This design was run with modified .lib files in place of the original ASAP7 PDK's. Gate delays, capacitances and power were changed (see the excerpt below), so these are not the results of the original ASAP7. The PDK's .lef, .gds and wire RC files are unchanged.

[src/rtl/camera_sensor_emulator_if.sv]
// camera_sensor_emulator_if: parallel pixel bus between an emulated camera and its receiver
interface camera_sensor_emulator_if;
  logic        trigger;
  logic [1:0]  pattern;
  logic [11:0] pixel_data;
  logic        pixel_clk;
  logic        FV;
  logic        LV;
  logic        Strobe;
  logic        busy;
  logic        trigger_dropped;
  logic [15:0] frame_count;
  modport master (
    input  trigger, pattern,
    output pixel_data, pixel_clk, FV, LV, Strobe, busy, trigger_dropped, frame_count
  );
  modport slave (
    output trigger, pattern,
    input  pixel_data, pixel_clk, FV, LV, Strobe, busy, trigger_dropped, frame_count
  );
endinterface

[src/rtl/camera_sensor_emulator.sv]
// camera_sensor_emulator: triggered test-pattern camera producing Strobe, FV, LV and 12-bit pixels
module camera_sensor_emulator #(
  parameter int ACTIVE_COLS = 640,
  parameter int ACTIVE_ROWS = 480,
  parameter int HBLANK      = 16,
  parameter int FV_LEAD     = 2,
  parameter int VBLANK      = 4,
  parameter int EXPOSURE    = 8,
  parameter int PIXEL_DIV   = 2
) (
  input logic sysClk,
  input logic hard_reset_n,
  camera_sensor_emulator_if.master bus
);
  typedef enum logic [2:0] {S_IDLE, S_EXPOSE, S_FRONT, S_LINE, S_HBLANK, S_BACK, S_VBLANK} state_t;
  localparam int MAXA = (EXPOSURE > FV_LEAD) ? EXPOSURE : FV_LEAD;
  localparam int MAXB = (HBLANK > VBLANK) ? HBLANK : VBLANK;
  localparam int TW = $clog2(((MAXA > MAXB) ? MAXA : MAXB) + 1);
  localparam int CW = $clog2(ACTIVE_COLS);
  localparam int RW = $clog2(ACTIVE_ROWS + 1);
  localparam int DW = $clog2(PIXEL_DIV);
  localparam logic [DW-1:0] DIV_LAST  = DW'(PIXEL_DIV - 1);
  localparam logic [DW-1:0] DIV_HALF  = DW'(PIXEL_DIV / 2);
  localparam logic [CW-1:0] COL_LAST  = CW'(ACTIVE_COLS - 1);
  localparam logic [RW-1:0] ROW_LAST  = RW'(ACTIVE_ROWS - 1);
  localparam logic [TW-1:0] EXP_LAST  = TW'(EXPOSURE - 1);
  localparam logic [TW-1:0] LEAD_LAST = TW'(FV_LEAD - 1);
  localparam logic [TW-1:0] HB_LAST   = TW'(HBLANK - 1);
  localparam logic [TW-1:0] VB_LAST   = TW'(VBLANK - 1);
  state_t r_state, w_state;
  logic [DW-1:0] r_div, w_div;
  logic [TW-1:0] r_cnt, w_cnt;
  logic [CW-1:0] r_col, w_col;
  logic [RW-1:0] r_row, w_row;
  logic [11:0] r_pcnt, w_pcnt;
  logic [1:0] r_pat, w_pat;
  logic [15:0] r_fcnt, w_fcnt;
  logic r_pclk, r_trig_q, r_drop;
  logic r_busy, w_busy, r_pend, w_pend, r_fv, w_fv, r_lv, w_lv, r_strobe, w_strobe;
  logic w_tick, w_edge;
  logic [11:0] w_pix;
  assign w_tick = (r_div == DIV_LAST);
  assign w_div  = w_tick ? '0 : r_div + DW'(1);
  assign w_edge = bus.trigger & ~r_trig_q;
  assign w_pix  = (r_pat == 2'd0) ? 12'(r_col) :
                  (r_pat == 2'd1) ? 12'(r_row) :
                  (r_pat == 2'd2) ? {12{r_col[0] ^ r_row[0]}} : r_pcnt;
  assign bus.pixel_data      = r_lv ? w_pix : '0;
  assign bus.pixel_clk       = r_pclk;
  assign bus.FV              = r_fv;
  assign bus.LV              = r_lv;
  assign bus.Strobe          = r_strobe;
  assign bus.busy            = r_busy;
  assign bus.trigger_dropped = r_drop;
  assign bus.frame_count     = r_fcnt;
  // Every sequence step advances only on a pixel tick, so outputs move on pixel_clk falling edges
  always_comb begin
    w_state  = r_state;
    w_cnt    = r_cnt;
    w_col    = r_col;
    w_row    = r_row;
    w_pcnt   = r_pcnt;
    w_pat    = r_pat;
    w_fcnt   = r_fcnt;
    w_busy   = r_busy;
    w_pend   = r_pend;
    w_fv     = r_fv;
    w_lv     = r_lv;
    w_strobe = r_strobe;
    case (r_state)
      S_IDLE: if (w_edge) begin
        w_state = S_EXPOSE;
        w_pat   = bus.pattern;
        w_busy  = 1'b1;
        w_pend  = 1'b1;
      end
      S_EXPOSE: if (w_tick) begin
        if (r_pend) begin
          w_pend   = 1'b0;
          w_strobe = 1'b1;
          w_cnt    = '0;
        end else if (r_cnt == EXP_LAST) begin
          w_strobe = 1'b0;
          w_fv     = 1'b1;
          w_pcnt   = '0;
          w_row    = '0;
          w_cnt    = '0;
          w_state  = S_FRONT;
        end else w_cnt = r_cnt + TW'(1);
      end
      S_FRONT: if (w_tick) begin
        if (r_cnt == LEAD_LAST) begin
          w_lv    = 1'b1;
          w_col   = '0;
          w_state = S_LINE;
        end else w_cnt = r_cnt + TW'(1);
      end
      S_LINE: if (w_tick) begin
        w_pcnt = r_pcnt + 12'd1;
        if (r_col == COL_LAST) begin
          w_lv    = 1'b0;
          w_cnt   = '0;
          w_state = (r_row == ROW_LAST) ? S_BACK : S_HBLANK;
        end else w_col = r_col + CW'(1);
      end
      S_HBLANK: if (w_tick) begin
        if (r_cnt == HB_LAST) begin
          w_row   = r_row + RW'(1);
          w_col   = '0;
          w_lv    = 1'b1;
          w_state = S_LINE;
        end else w_cnt = r_cnt + TW'(1);
      end
      S_BACK: if (w_tick) begin
        if (r_cnt == LEAD_LAST) begin
          w_fv    = 1'b0;
          w_cnt   = '0;
          w_state = S_VBLANK;
        end else w_cnt = r_cnt + TW'(1);
      end
      S_VBLANK: if (w_tick) begin
        if (r_cnt == VB_LAST) begin
          w_fcnt  = r_fcnt + 16'd1;
          w_busy  = 1'b0;
          w_state = S_IDLE;
        end else w_cnt = r_cnt + TW'(1);
      end
      default: w_state = S_IDLE;
    endcase
  end
  always_ff @(posedge sysClk or negedge hard_reset_n) begin
    if (!hard_reset_n) begin
      r_state  <= S_IDLE;
      r_div    <= '0;
      r_cnt    <= '0;
      r_col    <= '0;
      r_row    <= '0;
      r_pcnt   <= '0;
      r_pat    <= '0;
      r_fcnt   <= '0;
      r_pclk   <= 1'b0;
      r_trig_q <= 1'b0;
      r_drop   <= 1'b0;
      r_busy   <= 1'b0;
      r_pend   <= 1'b0;
      r_fv     <= 1'b0;
      r_lv     <= 1'b0;
      r_strobe <= 1'b0;
    end else begin
      r_state  <= w_state;
      r_div    <= w_div;
      r_cnt    <= w_cnt;
      r_col    <= w_col;
      r_row    <= w_row;
      r_pcnt   <= w_pcnt;
      r_pat    <= w_pat;
      r_fcnt   <= w_fcnt;
      r_pclk   <= (w_div >= DIV_HALF);
      r_trig_q <= bus.trigger;
      r_drop   <= w_edge & r_busy;
      r_busy   <= w_busy;
      r_pend   <= w_pend;
      r_fv     <= w_fv;
      r_lv     <= w_lv;
      r_strobe <= w_strobe;
    end
  end
endmodule

[src/flat_wrapper.sv]
// flat-port wrapper written by rule: the top's interface ports become plain ports
module camera_sensor_emulator_flat 
#(
  parameter int ACTIVE_COLS = 640,
  parameter int ACTIVE_ROWS = 480,
  parameter int HBLANK      = 16,
  parameter int FV_LEAD     = 2,
  parameter int VBLANK      = 4,
  parameter int EXPOSURE    = 8,
  parameter int PIXEL_DIV   = 2
)
  (sysClk, hard_reset_n, bus_trigger, bus_pattern, bus_pixel_data, bus_pixel_clk, bus_FV, bus_LV, bus_Strobe, bus_busy, bus_trigger_dropped, bus_frame_count);
  camera_sensor_emulator_if bus_i ();
  input logic sysClk;
  input logic hard_reset_n;
  input wire logic [$bits(bus_i.trigger)-1:0] bus_trigger;
  input wire logic [$bits(bus_i.pattern)-1:0] bus_pattern;
  output wire logic [$bits(bus_i.pixel_data)-1:0] bus_pixel_data;
  output wire logic [$bits(bus_i.pixel_clk)-1:0] bus_pixel_clk;
  output wire logic [$bits(bus_i.FV)-1:0] bus_FV;
  output wire logic [$bits(bus_i.LV)-1:0] bus_LV;
  output wire logic [$bits(bus_i.Strobe)-1:0] bus_Strobe;
  output wire logic [$bits(bus_i.busy)-1:0] bus_busy;
  output wire logic [$bits(bus_i.trigger_dropped)-1:0] bus_trigger_dropped;
  output wire logic [$bits(bus_i.frame_count)-1:0] bus_frame_count;
  assign bus_i.trigger = bus_trigger;
  assign bus_i.pattern = bus_pattern;
  assign bus_pixel_data = bus_i.pixel_data;
  assign bus_pixel_clk = bus_i.pixel_clk;
  assign bus_FV = bus_i.FV;
  assign bus_LV = bus_i.LV;
  assign bus_Strobe = bus_i.Strobe;
  assign bus_busy = bus_i.busy;
  assign bus_trigger_dropped = bus_i.trigger_dropped;
  assign bus_frame_count = bus_i.frame_count;
  camera_sensor_emulator #(.ACTIVE_COLS(ACTIVE_COLS), .ACTIVE_ROWS(ACTIVE_ROWS), .HBLANK(HBLANK), .FV_LEAD(FV_LEAD), .VBLANK(VBLANK), .EXPOSURE(EXPOSURE), .PIXEL_DIV(PIXEL_DIV)) u_core (.sysClk(sysClk), .hard_reset_n(hard_reset_n), .bus(bus_i));
endmodule
[config.mk]
export PLATFORM = asap7
export DESIGN_NAME = camera_sensor_emulator_flat
export DESIGN_NICKNAME = d
export VERILOG_FILES = /design/src/rtl/camera_sensor_emulator_if.sv /design/src/rtl/camera_sensor_emulator.sv /design/src/flat_wrapper.sv
export SDC_FILE = /design/constraint.sdc
export NUM_CORES = 1
export LEC_CHECK = 0
export ABC_CLOCK_PERIOD_IN_PS = 675
export BC_NLDM_LIB_FILES = /design/modified/asap7sc7p5t_AO_RVT_FF_nldm_211120.lib /design/modified/asap7sc7p5t_INVBUF_RVT_FF_nldm_220122.lib /design/modified/asap7sc7p5t_OA_RVT_FF_nldm_211120.lib /design/modified/asap7sc7p5t_SIMPLE_RVT_FF_nldm_211120.lib /design/modified/asap7sc7p5t_SEQ_RVT_FF_nldm_220123.lib
export BUFFER_PORTS_ARGS = -buffer_cell BUFx2_ASAP7_75t_R
export CORE_MARGIN = 1.5
export CORE_UTILIZATION = 55
export CORNER = BC
export CTS_CLUSTER_DIAMETER = 10
export DETAILED_ROUTE_END_ITERATION = 12
export PLACE_DENSITY = 0.76
export SYNTH_ARGS = -nofsm -noshare
export SYNTH_HDL_FRONTEND = slang
export SYNTH_SLANG_ARGS = --single-unit
export TNS_END_PERCENT = 50
[constraint.sdc]
# times in ps, capacitances in fF
create_clock -name sysClk -period 675 [get_ports sysClk]
set_clock_uncertainty 20 [all_clocks]
set_input_delay 33.75 -clock sysClk [delete_from_list [all_inputs] [get_ports sysClk]]
set_output_delay 33.75 -clock sysClk [all_outputs]
set_load 2 [all_outputs]
[asap7_excerpts/config.mk]
# From asap7/config.mk (excerpt)
# A value set with ?= is a default, which the design's own settings replace.
export DONT_USE_CELLS          = *x1p*_ASAP7* *xp*_ASAP7*
export DONT_USE_CELLS          += SDF* ICG*
export PLACE_DENSITY ?= 0.60
export MIN_ROUTING_LAYER       ?= M2
export MIN_CLK_ROUTING_LAYER   ?= M4
export MAX_ROUTING_LAYER       ?= M7
[asap7_excerpts/tech.lef]
# From asap7/lef/asap7_tech_1x_201209.lef (excerpt)
LAYER M2
  TYPE ROUTING ;
  DIRECTION HORIZONTAL ;
  WIDTH 0.018 ;
  PITCH 0.045 0.036 ;
END M2
LAYER M3
  TYPE ROUTING ;
  DIRECTION VERTICAL ;
  PITCH 0.036 ;
  WIDTH 0.018 ;
END M3
LAYER M4
  TYPE ROUTING ;
  DIRECTION HORIZONTAL ;
  PITCH 0.048 ;
  WIDTH 0.024 ;
END M4
LAYER M5
  TYPE ROUTING ;
  DIRECTION VERTICAL ;
  PITCH 0.048 ;
  WIDTH 0.024 ;
END M5
LAYER M6
  TYPE ROUTING ;
  DIRECTION HORIZONTAL ;
  PITCH 0.064 ;
  WIDTH 0.032 ;
END M6
LAYER M7
  TYPE ROUTING ;
  DIRECTION VERTICAL ;
  PITCH 0.064 ;
  WIDTH 0.032 ;
  TYPE ROUTING ;
  DIRECTION VERTICAL ;
END M7
# From asap7/lef/asap7sc7p5t_28_R_1x_220121a.lef (excerpt)
SITE asap7sc7p5t
  CLASS CORE ;
  SIZE 0.054 BY 0.270 ;
END asap7sc7p5t
[asap7_excerpts/setRC.tcl]
# From asap7/setRC.tcl (excerpt)
# Resistance in kohm and capacitance in fF, per um of wire. Final timing uses extracted values instead.
set_layer_rc -layer M2 -resistance 4.62311E-02 -capacitance 1.84542E-01
set_layer_rc -layer M3 -resistance 3.63251E-02 -capacitance 1.53955E-01
set_layer_rc -layer M4 -resistance 2.03083E-02 -capacitance 1.89434E-01
set_layer_rc -layer M5 -resistance 1.93005E-02 -capacitance 1.71593E-01
set_layer_rc -layer M6 -resistance 1.18619E-02 -capacitance 1.76146E-01
set_layer_rc -layer M7 -resistance 1.25311E-02 -capacitance 1.47030E-01
set_wire_rc -signal -resistance 3.23151E-02 -capacitance 1.73323E-01
set_wire_rc -clock -resistance 5.13971E-02 -capacitance 1.44549E-01
[asap7_excerpts/modified/cells.lib]
/* modified .lib: these are not the original PDK's values */
/* Excerpt of the modified library that the flow read. Cells: for some kinds of gate, the type with
   the most total area after synthesis. It also covers part of the worst setup path after synthesis.
   Some of that path's arcs have their delay table, with only the index points near the path's slews
   and loads. Further tables are examples, with their first few index points only. Units and nominal
   conditions, the same in each file, are given once. Other cells, attributes and tables are
   omitted. */
/* /design/modified/asap7sc7p5t_AO_RVT_FF_nldm_211120.lib (modified) */
library (asap7sc7p5t_AO_RVT_FF_nldm_211120) {
  delay_model : table_lookup;
  capacitive_load_unit (1,ff);
  leakage_power_unit : "1pW";
  time_unit : "1ps";
  voltage_unit : "1V";
  nom_voltage : 0.77;
  lu_table_template (delay_template_7x7_x1) {
    variable_1 : input_net_transition;
    variable_2 : total_output_net_capacitance;
  }
  power_lut_template (power_template_7x7_x1) {
    variable_1 : input_transition_time;
    variable_2 : total_output_net_capacitance;
  }
  cell (AO21x1_ASAP7_75t_R) {
    area : 0.08748;
    leakage_power () {
      value : 123.843;
    }
    pin (Y) {
      direction : output;
      function : "(A1 * A2) + (B)";
      timing () {
        related_pin : "A1";
        timing_sense : positive_unate;
        timing_type : combinational;
        cell_rise (delay_template_7x7_x1) {
          index_1 ("5, 10, 20");
          index_2 ("0.72, 1.44");
          values ( \
            "12.0594, 14.2841", \
            "12.9181, 15.1464", \
            "14.3398, 16.6088" \
          );
        }
      }
      internal_power () {
        related_pin : "B";
        when : "(!A1 * !A2)";
        rise_power (power_template_7x7_x1) {
          index_1 ("5, 10, 20");
          index_2 ("0.72, 1.44, 2.88");
          values ( \
            "0.149476, 0.156508, 0.162606", \
            "0.142298, 0.148085, 0.154397", \
            "0.138096, 0.143341, 0.150007" \
          );
        }
      }
    }
    pin (A1) {
      direction : input;
      capacitance : 0.669609;
    }
    pin (A2) {
      direction : input;
      capacitance : 0.684907;
    }
    pin (B) {
      direction : input;
      capacitance : 0.68522;
    }
  }
}
/* /design/modified/asap7sc7p5t_INVBUF_RVT_FF_nldm_220122.lib (modified) */
library (asap7sc7p5t_INVBUF_RVT_FF_nldm_211120) {
  lu_table_template (delay_template_7x7_x1) {
    variable_1 : input_net_transition;
    variable_2 : total_output_net_capacitance;
  }
  cell (BUFx2_ASAP7_75t_R) {
    area : 0.0729;
    leakage_power () {
      value : 209.618;
    }
    pin (Y) {
      direction : output;
      function : "A";
    }
    pin (A) {
      direction : input;
      capacitance : 0.421241;
    }
  }
  cell (BUFx6f_ASAP7_75t_R) {
    area : 0.1458;
    pin (Y) {
      direction : output;
      function : "A";
      timing () {
        related_pin : "A";
        timing_sense : positive_unate;
        timing_type : combinational;
        cell_fall (delay_template_7x7_x1) {
          index_1 ("10, 20");
          index_2 ("2.88, 5.76, 11.52");
          values ( \
            "13.4988, 15.1339, 17.9225", \
            "16.605, 18.2655, 21.003" \
          );
        }
      }
    }
    pin (A) {
      direction : input;
      capacitance : 0.973207;
    }
  }
  cell (INVx1_ASAP7_75t_R) {
    area : 0.04374;
    leakage_power () {
      value : 65.5586;
    }
    pin (Y) {
      direction : output;
      function : "!A";
      timing () {
        related_pin : "A";
        timing_sense : negative_unate;
        timing_type : combinational;
        cell_rise (delay_template_7x7_x1) {
          index_1 ("5, 10");
          index_2 ("0.72, 1.44, 2.88");
          values ( \
            "6.69248, 9.2372, 14.2202", \
            "8.59699, 11.4041, 16.3647" \
          );
        }
      }
    }
    pin (A) {
      direction : input;
      capacitance : 0.74525;
    }
  }
}
/* /design/modified/asap7sc7p5t_OA_RVT_FF_nldm_211120.lib (modified) */
library (asap7sc7p5t_OA_RVT_FF_nldm_211120) {
  lu_table_template (delay_template_7x7_x1) {
    variable_1 : input_net_transition;
    variable_2 : total_output_net_capacitance;
  }
  cell (OA21x2_ASAP7_75t_R) {
    area : 0.10206;
    leakage_power () {
      value : 230.866;
    }
    pin (Y) {
      direction : output;
      function : "(A1 * B) + (A2 * B)";
      timing () {
        related_pin : "A1";
        timing_sense : positive_unate;
        timing_type : combinational;
        cell_rise (delay_template_7x7_x1) {
          index_1 ("5, 10");
          index_2 ("1.44, 2.88, 5.76");
          values ( \
            "14.9911, 17.4166, 21.5714", \
            "16.3919, 18.818, 22.9695" \
          );
        }
      }
    }
    pin (A1) {
      direction : input;
      capacitance : 0.649275;
    }
    pin (A2) {
      direction : input;
      capacitance : 0.680915;
    }
    pin (B) {
      direction : input;
      capacitance : 0.668137;
    }
  }
}
/* /design/modified/asap7sc7p5t_SIMPLE_RVT_FF_nldm_211120.lib (modified) */
library (asap7sc7p5t_SIMPLE_RVT_FF_nldm_250407) {
  lu_table_template (delay_template_7x7) {
    variable_1 : input_net_transition;
    variable_2 : total_output_net_capacitance;
  }
  power_lut_template (power_template_7x7) {
    variable_1 : input_transition_time;
    variable_2 : total_output_net_capacitance;
  }
  cell (AND3x1_ASAP7_75t_R) {
    area : 0.08748;
    cell_leakage_power : 123.161;
    leakage_power () {
      value : 123.161;
    }
    pin (Y) {
      direction : output;
      function : "(A * B * C)";
      timing () {
        related_pin : "A";
        timing_sense : positive_unate;
        timing_type : combinational;
        cell_rise (delay_template_7x7) {
          index_1 ("5, 10");
          index_2 ("0.72, 1.44");
          values ( \
            "15.393, 17.8948", \
            "16.6202, 19.108" \
          );
        }
      }
    }
    pin (A) {
      direction : input;
      capacitance : 0.489991;
    }
    pin (B) {
      direction : input;
      capacitance : 0.459335;
    }
    pin (C) {
      direction : input;
      capacitance : 0.484063;
    }
  }
  cell (NAND2x1_ASAP7_75t_R) {
    area : 0.08748;
    cell_leakage_power : 149.697;
    leakage_power () {
      value : 149.697;
    }
    pin (Y) {
      direction : output;
      function : "(!A) + (!B)";
      timing () {
        related_pin : "A";
        timing_sense : negative_unate;
        timing_type : combinational;
        cell_rise (delay_template_7x7) {
          index_1 ("5, 10");
          index_2 ("0.72, 1.44, 2.88");
          values ( \
            "10.2365, 12.8795, 18.0171", \
            "12.4001, 15.0588, 20.2314" \
          );
        }
      }
    }
    pin (A) {
      direction : input;
      capacitance : 0.798445;
    }
    pin (B) {
      direction : input;
      capacitance : 0.799607;
    }
  }
  cell (NOR2x1_ASAP7_75t_R) {
    area : 0.08748;
    cell_leakage_power : 76.149;
    leakage_power () {
      value : 76.149;
    }
    pin (Y) {
      direction : output;
      function : "(!A * !B)";
      timing () {
        related_pin : "A";
        timing_sense : negative_unate;
        timing_type : combinational;
        cell_rise (delay_template_7x7) {
          index_1 ("5, 10");
          index_2 ("0.72, 1.44, 2.88");
          values ( \
            "5.90341, 7.54702, 10.7617", \
            "6.96379, 8.65986, 11.8906" \
          );
        }
      }
    }
    pin (A) {
      direction : input;
      capacitance : 1.12212;
    }
    pin (B) {
      direction : input;
      capacitance : 1.13732;
    }
  }
  cell (OR3x1_ASAP7_75t_R) {
    area : 0.08748;
    cell_leakage_power : 172.552;
    leakage_power () {
      value : 172.552;
    }
    pin (Y) {
      direction : output;
      function : "(A) + (B) + (C)";
    }
    pin (A) {
      direction : input;
      capacitance : 0.568715;
    }
    pin (B) {
      direction : input;
      capacitance : 0.533473;
    }
    pin (C) {
      direction : input;
      capacitance : 0.562253;
    }
  }
  cell (OR4x1_ASAP7_75t_R) {
    area : 0.10206;
    pin (Y) {
      direction : output;
      function : "(A) + (B) + (C) + (D)";
      timing () {
        related_pin : "D";
        timing_sense : positive_unate;
        timing_type : combinational;
        cell_fall (delay_template_7x7) {
          index_1 ("10, 20");
          index_2 ("0.72, 1.44");
          values ( \
            "33.3659, 37.018", \
            "35.2788, 38.9409" \
          );
        }
      }
    }
    pin (A) {
      direction : input;
      capacitance : 0.571529;
    }
    pin (B) {
      direction : input;
      capacitance : 0.533871;
    }
    pin (C) {
      direction : input;
      capacitance : 0.532731;
    }
    pin (D) {
      direction : input;
      capacitance : 0.548485;
    }
  }
  cell (TIEHIx1_ASAP7_75t_R) {
    area : 0.04374;
    cell_leakage_power : 1.91131;
    leakage_power () {
      value : 1.91131;
    }
    pin (H) {
      direction : output;
      function : "1";
    }
  }
  cell (XNOR2x1_ASAP7_75t_R) {
    area : 0.17496;
    pin (Y) {
      direction : output;
      function : "(A * B) + (!A * !B)";
      timing () {
        related_pin : "B";
        timing_sense : non_unate;
        timing_type : combinational;
        cell_rise (delay_template_7x7) {
          index_1 ("5, 10, 20, 40");
          index_2 ("0.72, 1.44");
          values ( \
            "6.89039, 8.67553", \
            "8.00169, 9.77592", \
            "9.64408, 11.7152", \
            "12.0953, 14.5762" \
          );
        }
      }
    }
    pin (A) {
      direction : input;
      capacitance : 1.22729;
    }
    pin (B) {
      direction : input;
      capacitance : 1.24045;
    }
  }
  cell (XNOR2x2_ASAP7_75t_R) {
    area : 0.16038;
    cell_leakage_power : 253.159;
    leakage_power () {
      value : 253.159;
    }
    pin (Y) {
      direction : output;
      function : "(A * B) + (!A * !B)";
      internal_power () {
        related_pin : "B";
        rise_power (power_template_7x7) {
          index_1 ("5, 10, 20");
          index_2 ("1.44, 2.88, 5.76");
          values ( \
            "0.93532, 0.95008, 0.962607", \
            "0.926385, 0.940262, 0.953555", \
            "0.920968, 0.935123, 0.94854" \
          );
        }
      }
    }
    pin (A) {
      direction : input;
      capacitance : 0.790035;
    }
    pin (B) {
      direction : input;
      capacitance : 0.740468;
    }
  }
}
/* /design/modified/asap7sc7p5t_SEQ_RVT_FF_nldm_220123.lib (modified) */
library (asap7sc7p5t_SEQ_RVT_FF_nldm_220123) {
  lu_table_template (delay_template_7x7) {
    variable_1 : input_net_transition;
    variable_2 : total_output_net_capacitance;
  }
  power_lut_template (passive_power_template_7x1) {
    variable_1 : input_transition_time;
  }
  cell (DFFASRHQNx1_ASAP7_75t_R) {
    area : 0.37908;
    leakage_power () {
      value : 362.275;
    }
    pin (QN) {
      direction : output;
      function : "IQN";
      timing () {
        related_pin : "CLK";
        timing_sense : non_unate;
        timing_type : rising_edge;
        cell_fall (delay_template_7x7) {
          index_1 ("5, 10");
          index_2 ("0.72, 1.44");
          values ( \
            "38.3485, 42.4627", \
            "39.9573, 44.0768" \
          );
        }
      }
    }
    pin (CLK) {
      direction : input;
      capacitance : 0.538373;
      internal_power () {
        when : "(!D * !RESETN * !SETN * !QN)";
        rise_power (passive_power_template_7x1) {
          index_1 ("5, 10, 20");
          values ( \
            "0.277635, 0.273618, 0.269727" \
          );
        }
      }
    }
    pin (D) {
      direction : input;
      capacitance : 0.667069;
    }
    pin (RESETN) {
      direction : input;
      capacitance : 0.859113;
    }
    pin (SETN) {
      direction : input;
      capacitance : 1.24597;
    }
    ff (IQN,IQNN) {
      clear : "!SETN";
      clocked_on : "CLK";
      next_state : "!D";
      preset : "!RESETN";
    }
  }
}
Results with the modified .lib:
* The excerpt's cells in the synthesized netlist *
cells by type
  cell              number  area (um2)
  DFFASRHQNx1       65      24.640
  AO21x1            37      3.237
  XNOR2x2           19      3.047
  OR3x1             30      2.624
  BUFx2             33      2.406
  INVx1             55      2.406
  OR4x1             21      2.143
  AND3x1            22      1.925
  NAND2x1           22      1.925
  OA21x2            17      1.735
  NOR2x1            16      1.400
  XNOR2x1           1       0.175
  BUFx6f            1       0.146
  TIEHIx1           1       0.044
  other types (19)  108     12.306
  all cells         448     60.157

* Cell delays on the worst setup path before layout *
Ideal clock, no wire load.

start of the path
  path kind = reg-to-reg
  clock arrival at the launching flip-flop = 0.0 ps

arcs
  cell         arc        edges         input slew (ps)  fanout  load capacitance (fF)  arc delay (ps)
  DFFASRHQNx1  CLK to QN  rise to fall  0.0              1       0.97                   38.2
  BUFx6f       A to Y     fall to fall  16.8             5       3.83                   16.2
  OR3x1        A to Y     fall to fall  7.0              3       1.66                   27.6
  OR4x1        D to Y     fall to fall  16.9             2       1.05                   36.4
  OR5x1        E to Y     fall to fall  14.9             3       1.72                   47.3
  OR5x1        E to Y     fall to fall  21.3             5       3.40                   55.7
  OR5x1        E to Y     fall to fall  32.0             1       1.24                   47.6
  XNOR2x1      B to Y     fall to rise  18.3             1       0.67                   9.2

end of the path
  data arrival time = 278.1 ps
  data required time = 638.9 ps
  setup slack = 360.9 ps

Results with the modified .lib:
==> flow_summary.html <==
<table>
<tr><th>Metric</th><th>Value</th></tr>
<tr><th colspan="2">Run status</th></tr>
<tr><td>Result of the run</td><td>complete, but fails checks</td></tr>
<tr><td>Failing checks</td><td>negative hold slack</td></tr>
<tr><th colspan="2">STA</th></tr>
<tr><td>Tightest Pin Transition</td><td>265 ps</td></tr>
<tr><td>Worst hold slack</td><td>-5.16 ps</td></tr>
<tr><td>Setup_tns</td><td>0 ps</td></tr>
<tr><td>Maximum clock rate</td><td>2.67 GHz</td></tr>
<tr><td>RSZ-0062 raised after global routing</td><td>false</td></tr>
<tr><td>Tmin final</td><td>375 ps</td></tr>
<tr><td>Worst setup slack after layout</td><td>300 ps</td></tr>
<tr><td>Final setup violation count</td><td>0</td></tr>
<tr><td>Hold violation count in the final report</td><td>6</td></tr>
<tr><td>Relative slew slack</td><td>0.171</td></tr>
<tr><td>Final Max Tran Viols</td><td>0</td></tr>
<tr><td>Period utilisation layout</td><td>0.555</td></tr>
<tr><th colspan="2">CTS</th></tr>
<tr><td>Clock slew at reported path FFs</td><td>28 ps</td></tr>
<tr><td>Clock buffer count from CTS</td><td>9</td></tr>
<tr><td>Number of gates resized after CTS</td><td>0</td></tr>
<tr><td>Sink count of the clock tree</td><td>65</td></tr>
<tr><td>CTS H-Tree Depth</td><td>3</td></tr>
<tr><td>Clk root buf</td><td>BUFx2_ASAP7_75t_R</td></tr>
<tr><td>Maximum number of buffers from clock root to sink</td><td>2</td></tr>
<tr><td>Skew-Pair Late Insertion Delay</td><td>45 ps</td></tr>
<tr><td>TritonCTS clock tree</td><td>done</td></tr>
<tr><th colspan="2">Synth</th></tr>
<tr><td>Yosys synthesis warning count</td><td>1</td></tr>
<tr><td>Share of the synthesized area in the top cell type</td><td>0.410</td></tr>
<tr><td>Dominant cell type by area after synthesis</td><td>DFFASRHQNx1_ASAP7_75t_R</td></tr>
<tr><td>Number of flip-flops and latches in the synthesized netlist</td><td>65</td></tr>
<tr><td>Most numerous cell in the Yosys netlist</td><td>DFFASRHQNx1_ASAP7_75t_R</td></tr>
<tr><td>Most used DFF post-synth</td><td>DFFASRHQNx1_ASAP7_75t_R</td></tr>
<tr><td>Sequential-to-total area share from yosys stat</td><td>0.410</td></tr>
<tr><td>Synthesized area per cell</td><td>0.134 um2</td></tr>
<tr><td>Number of instances in the synthesized netlist</td><td>448</td></tr>
<tr><td>Cell types with the highest counts after synthesis</td><td>65 x DFFASRHQNx1_ASAP7_75t_R, 55 x INVx1_ASAP7_75t_R, 37 x AO21x1_ASAP7_75t_R</td></tr>
<tr><td>Async set or reset register ratio after synthesis</td><td>1.00</td></tr>
<tr><td>Synthesized cell area</td><td>60.2 um2</td></tr>
<tr><td>Top cells by area in the synthesized netlist</td><td>DFFASRHQNx1_ASAP7_75t_R 41%, AO21x1_ASAP7_75t_R 5.4%, XNOR2x2_ASAP7_75t_R 5.1%</td></tr>
<tr><td>Number of distinct library cells after synthesis</td><td>33</td></tr>
<tr><th colspan="2">Layout</th></tr>
<tr><td>Final-stage net count</td><td>541</td></tr>
<tr><td>Fraction of final layout cells with drive strength greater than 1</td><td>0.283</td></tr>
<tr><td>Utilization after layout</td><td>0.630</td></tr>
<tr><td>Final Non-Filler Cells</td><td>617</td></tr>
<tr><td>Relative area change from synthesis to final layout</td><td>11.9%</td></tr>
<tr><td>Antenna cell count</td><td>0</td></tr>
<tr><th colspan="2">Critical path</th></tr>
<tr><td>Arrival time at the worst endpoint</td><td>386 ps</td></tr>
<tr><td>Largest fanout on the critical path</td><td>19</td></tr>
<tr><td>Crit start category</td><td>register</td></tr>
<tr><td>Type of destination of the critical path</td><td>register</td></tr>
<tr><td>Required @ worst endpoint</td><td>687 ps</td></tr>
<tr><td>CP Class</td><td>register to register</td></tr>
<tr><th colspan="2">Hold path</th></tr>
<tr><td>Tightest Hold Check Type</td><td>primary input to asynchronous set/reset pin</td></tr>
<tr><th colspan="2">Floorplanning</th></tr>
<tr><td>Die boundary height</td><td>13.5 um</td></tr>
<tr><td>Effective utilization at floorplan</td><td>0.563</td></tr>
<tr><td>Die outline area</td><td>181 um2</td></tr>
<tr><td>Floorplan Core Area</td><td>107 um2</td></tr>
<tr><td>Boundary pin count</td><td>39</td></tr>
<tr><td>Row count</td><td>38</td></tr>
<tr><td>X dimension of the die</td><td>13.5 um</td></tr>
<tr><th colspan="2">Placed design</th></tr>
<tr><td>Total instance count after detailed placement</td><td>591</td></tr>
<tr><td>HPWL Detailed</td><td>837 um</td></tr>
<tr><td>Port-buffer cells</td><td>38</td></tr>
<tr><td>Routability cong.</td><td>0.573</td></tr>
<tr><td>Worst slack at placement</td><td>311 ps</td></tr>
<tr><th colspan="2">Global route</th></tr>
<tr><td>Number of global-route vias before repair</td><td>4017</td></tr>
<tr><td>Tot GR Track Use</td><td>0.0782</td></tr>
<tr><td>First-pass GRT wire length</td><td>1880 um</td></tr>
<tr><td>Largest net degree at the start of global routing</td><td>66</td></tr>
<tr><td>Total global routing overflow</td><td>0</td></tr>
<tr><th colspan="2">Detailed routing</th></tr>
<tr><td>Avg WL per Cell</td><td>1.83 um</td></tr>
<tr><td>DRC errors left</td><td>0</td></tr>
<tr><td>Drt first-iter violations</td><td>189</td></tr>
<tr><td>Routed WL</td><td>1130 um</td></tr>
<tr><td>Detailed Routing Iterations Pass 1</td><td>4</td></tr>
<tr><td>Antenna-violating nets left</td><td>0</td></tr>
<tr><td>Ratio of routed vias to standard cells</td><td>6.97</td></tr>
<tr><td>Vias post-DR</td><td>4301</td></tr>
<tr><th colspan="2">Pwr</th></tr>
<tr><td>Ratio of total power to cell area</td><td>2410 nW/um2</td></tr>
<tr><td>Largest voltage drop on the vdd net</td><td>1.07 mV</td></tr>
<tr><td>Reported leakage power</td><td>74.6 nW</td></tr>
<tr><td>Total power</td><td>0.162 mW</td></tr>
<tr><th colspan="2">Job</th></tr>
<tr><td>Count of max-cap constraint violations</td><td>0</td></tr>
</table>
==> power by group <==
group	leakage, nW	switching [mW]	internal [mW]	total (mW)
logic	59.5	0.00708	0.000894	0.00803
registers	13.2	0.0000592	0.0734	0.0735
clock network	1.93	0.0597	0.0208	0.0804
total	74.6	0.0668	0.0950	0.162
==> final cells by class <==
type | count | area, um2
Clock inverter | 6 | 0.510
Clock buffer | 10 | 0.773
Fill cell | 609 | 39.6
Timing Repair Buffer | 48 | 3.50
Tie cell | 65 | 2.84
Sequential cell | 65 | 24.6
Inverter | 55 | 2.41
Tap cell | 76 | 2.22
Multi-Input combinational cell | 292 | 30.4
==> critical path: stages (launching register included) <==
cell and delay [ps]:
DFFASRHQNx1_ASAP7_75t_R 90, INVx1_ASAP7_75t_R 43, OR3x1_ASAP7_75t_R 39, OR5x1_ASAP7_75t_R 48
OR5x1_ASAP7_75t_R 58, OR5x1_ASAP7_75t_R 49, XNOR2x1_ASAP7_75t_R 10
==> placed cells by master, fill, tap and decap left out, types with 17 or more instances in the layout <==
cell / count
BUFx2_ASAP7_75t_R: 57
INVx1_ASAP7_75t_R: 55
OR4x1_ASAP7_75t_R: 21
AO21x1_ASAP7_75t_R: 37
DFFASRHQNx1_ASAP7_75t_R: 65
XNOR2x2_ASAP7_75t_R: 19
TIEHIx1_ASAP7_75t_R: 65
NAND2x1_ASAP7_75t_R: 22
OR3x1_ASAP7_75t_R: 30
AND3x1_ASAP7_75t_R: 22
OA21x2_ASAP7_75t_R: 17
AND2x2_ASAP7_75t_R: 17
==> through the flow <==
stage	hold slack [ps]	cell area, um2
floorplan	-4.00	63.0
global placement	16.1	65.3
detailed placement	16.3	65.3
CTS	11.2	67.3
global route	3.17	67.3
finish	-5.16	67.3
==> per-layer routing <==
| metal | track usage | share of wire | wire length, um | up-vias |
|---|---|---|---|---|
| M6 | 0 | 0 | 0 | 0 |
| M3 | 0.164 | 0.52 | 585 | 222 |
| M5 | 0.0176 | 0.013 | 15 | 0 |
| M4 | 0.0235 | 0.089 | 100 | 29 |
| M7 | 0 | 0 | 0 | - |
| M2 | 0.175 | 0.38 | 426 | 2403 |
| M1 | - | - | - | 1647 |
==> timing repair <==
item                                   in CTS  in global routing
endpoints found under the hold margin       4                  0
hold buffers                               10                  0
setup buffers                               0                  0
==> state kept, by name, indices dropped and copies added (netlist names) <==
| register | count |
|---|---|
| u_core.bus.frame_count | 16 |
| u_core.r_pcnt | 12 |
| u_core.r_col | 10 |
| u_core.r_row | 9 |
| u_core.r_cnt | 5 |
| u_core.r_state | 3 |
| u_core.r_pat | 2 |
| u_core.bus.FV | 1 |
| u_core.bus.LV | 1 |
| u_core.bus.Strobe | 1 |
| u_core.bus.busy | 1 |
| u_core.bus.trigger_dropped | 1 |
| u_core.r_div | 1 |
| u_core.r_pend | 1 |
| u_core.r_trig_q | 1 |
==> cells by family after synthesis <==
family,Yosys count,share of synthesized area
compound gates,109,0.198
xor+xnor,22,0.0589
buf+inv,90,0.0839
flops,65,0.410
other cells,1,0.000727
simple gates,161,0.249
==> path summary, 6_finish.rpt <==
check | start | endpoint | slack, ps | cells after the start
setup / recovery | u_core.r_state[0]$_DFFE_PN0P_ | u_core.bus.frame_count[15]$_DFFE_PN0P_ | 300 | 6
hold / removal | hard_reset_n | u_core.r_col[4]$_DFFE_PN0P_ | -5 | 1
setup reg to reg | u_core.r_state[0]$_DFFE_PN0P_ | u_core.bus.frame_count[15]$_DFFE_PN0P_ | 300 | 6
hold reg to reg | u_core.bus.frame_count[15]$_DFFE_PN0P_ | u_core.bus.frame_count[15]$_DFFE_PN0P_ | 25 | 2
max in group asynchronous | hard_reset_n | u_core.r_cnt[2]$_DFFE_PN0P_ | 570 | 1
min in group sysClk | bus_pattern[1] | u_core.r_pat[1]$_DFFE_PN0P_ | 12 | 5
No activity file was read; power rests on OpenSTA's default activity.
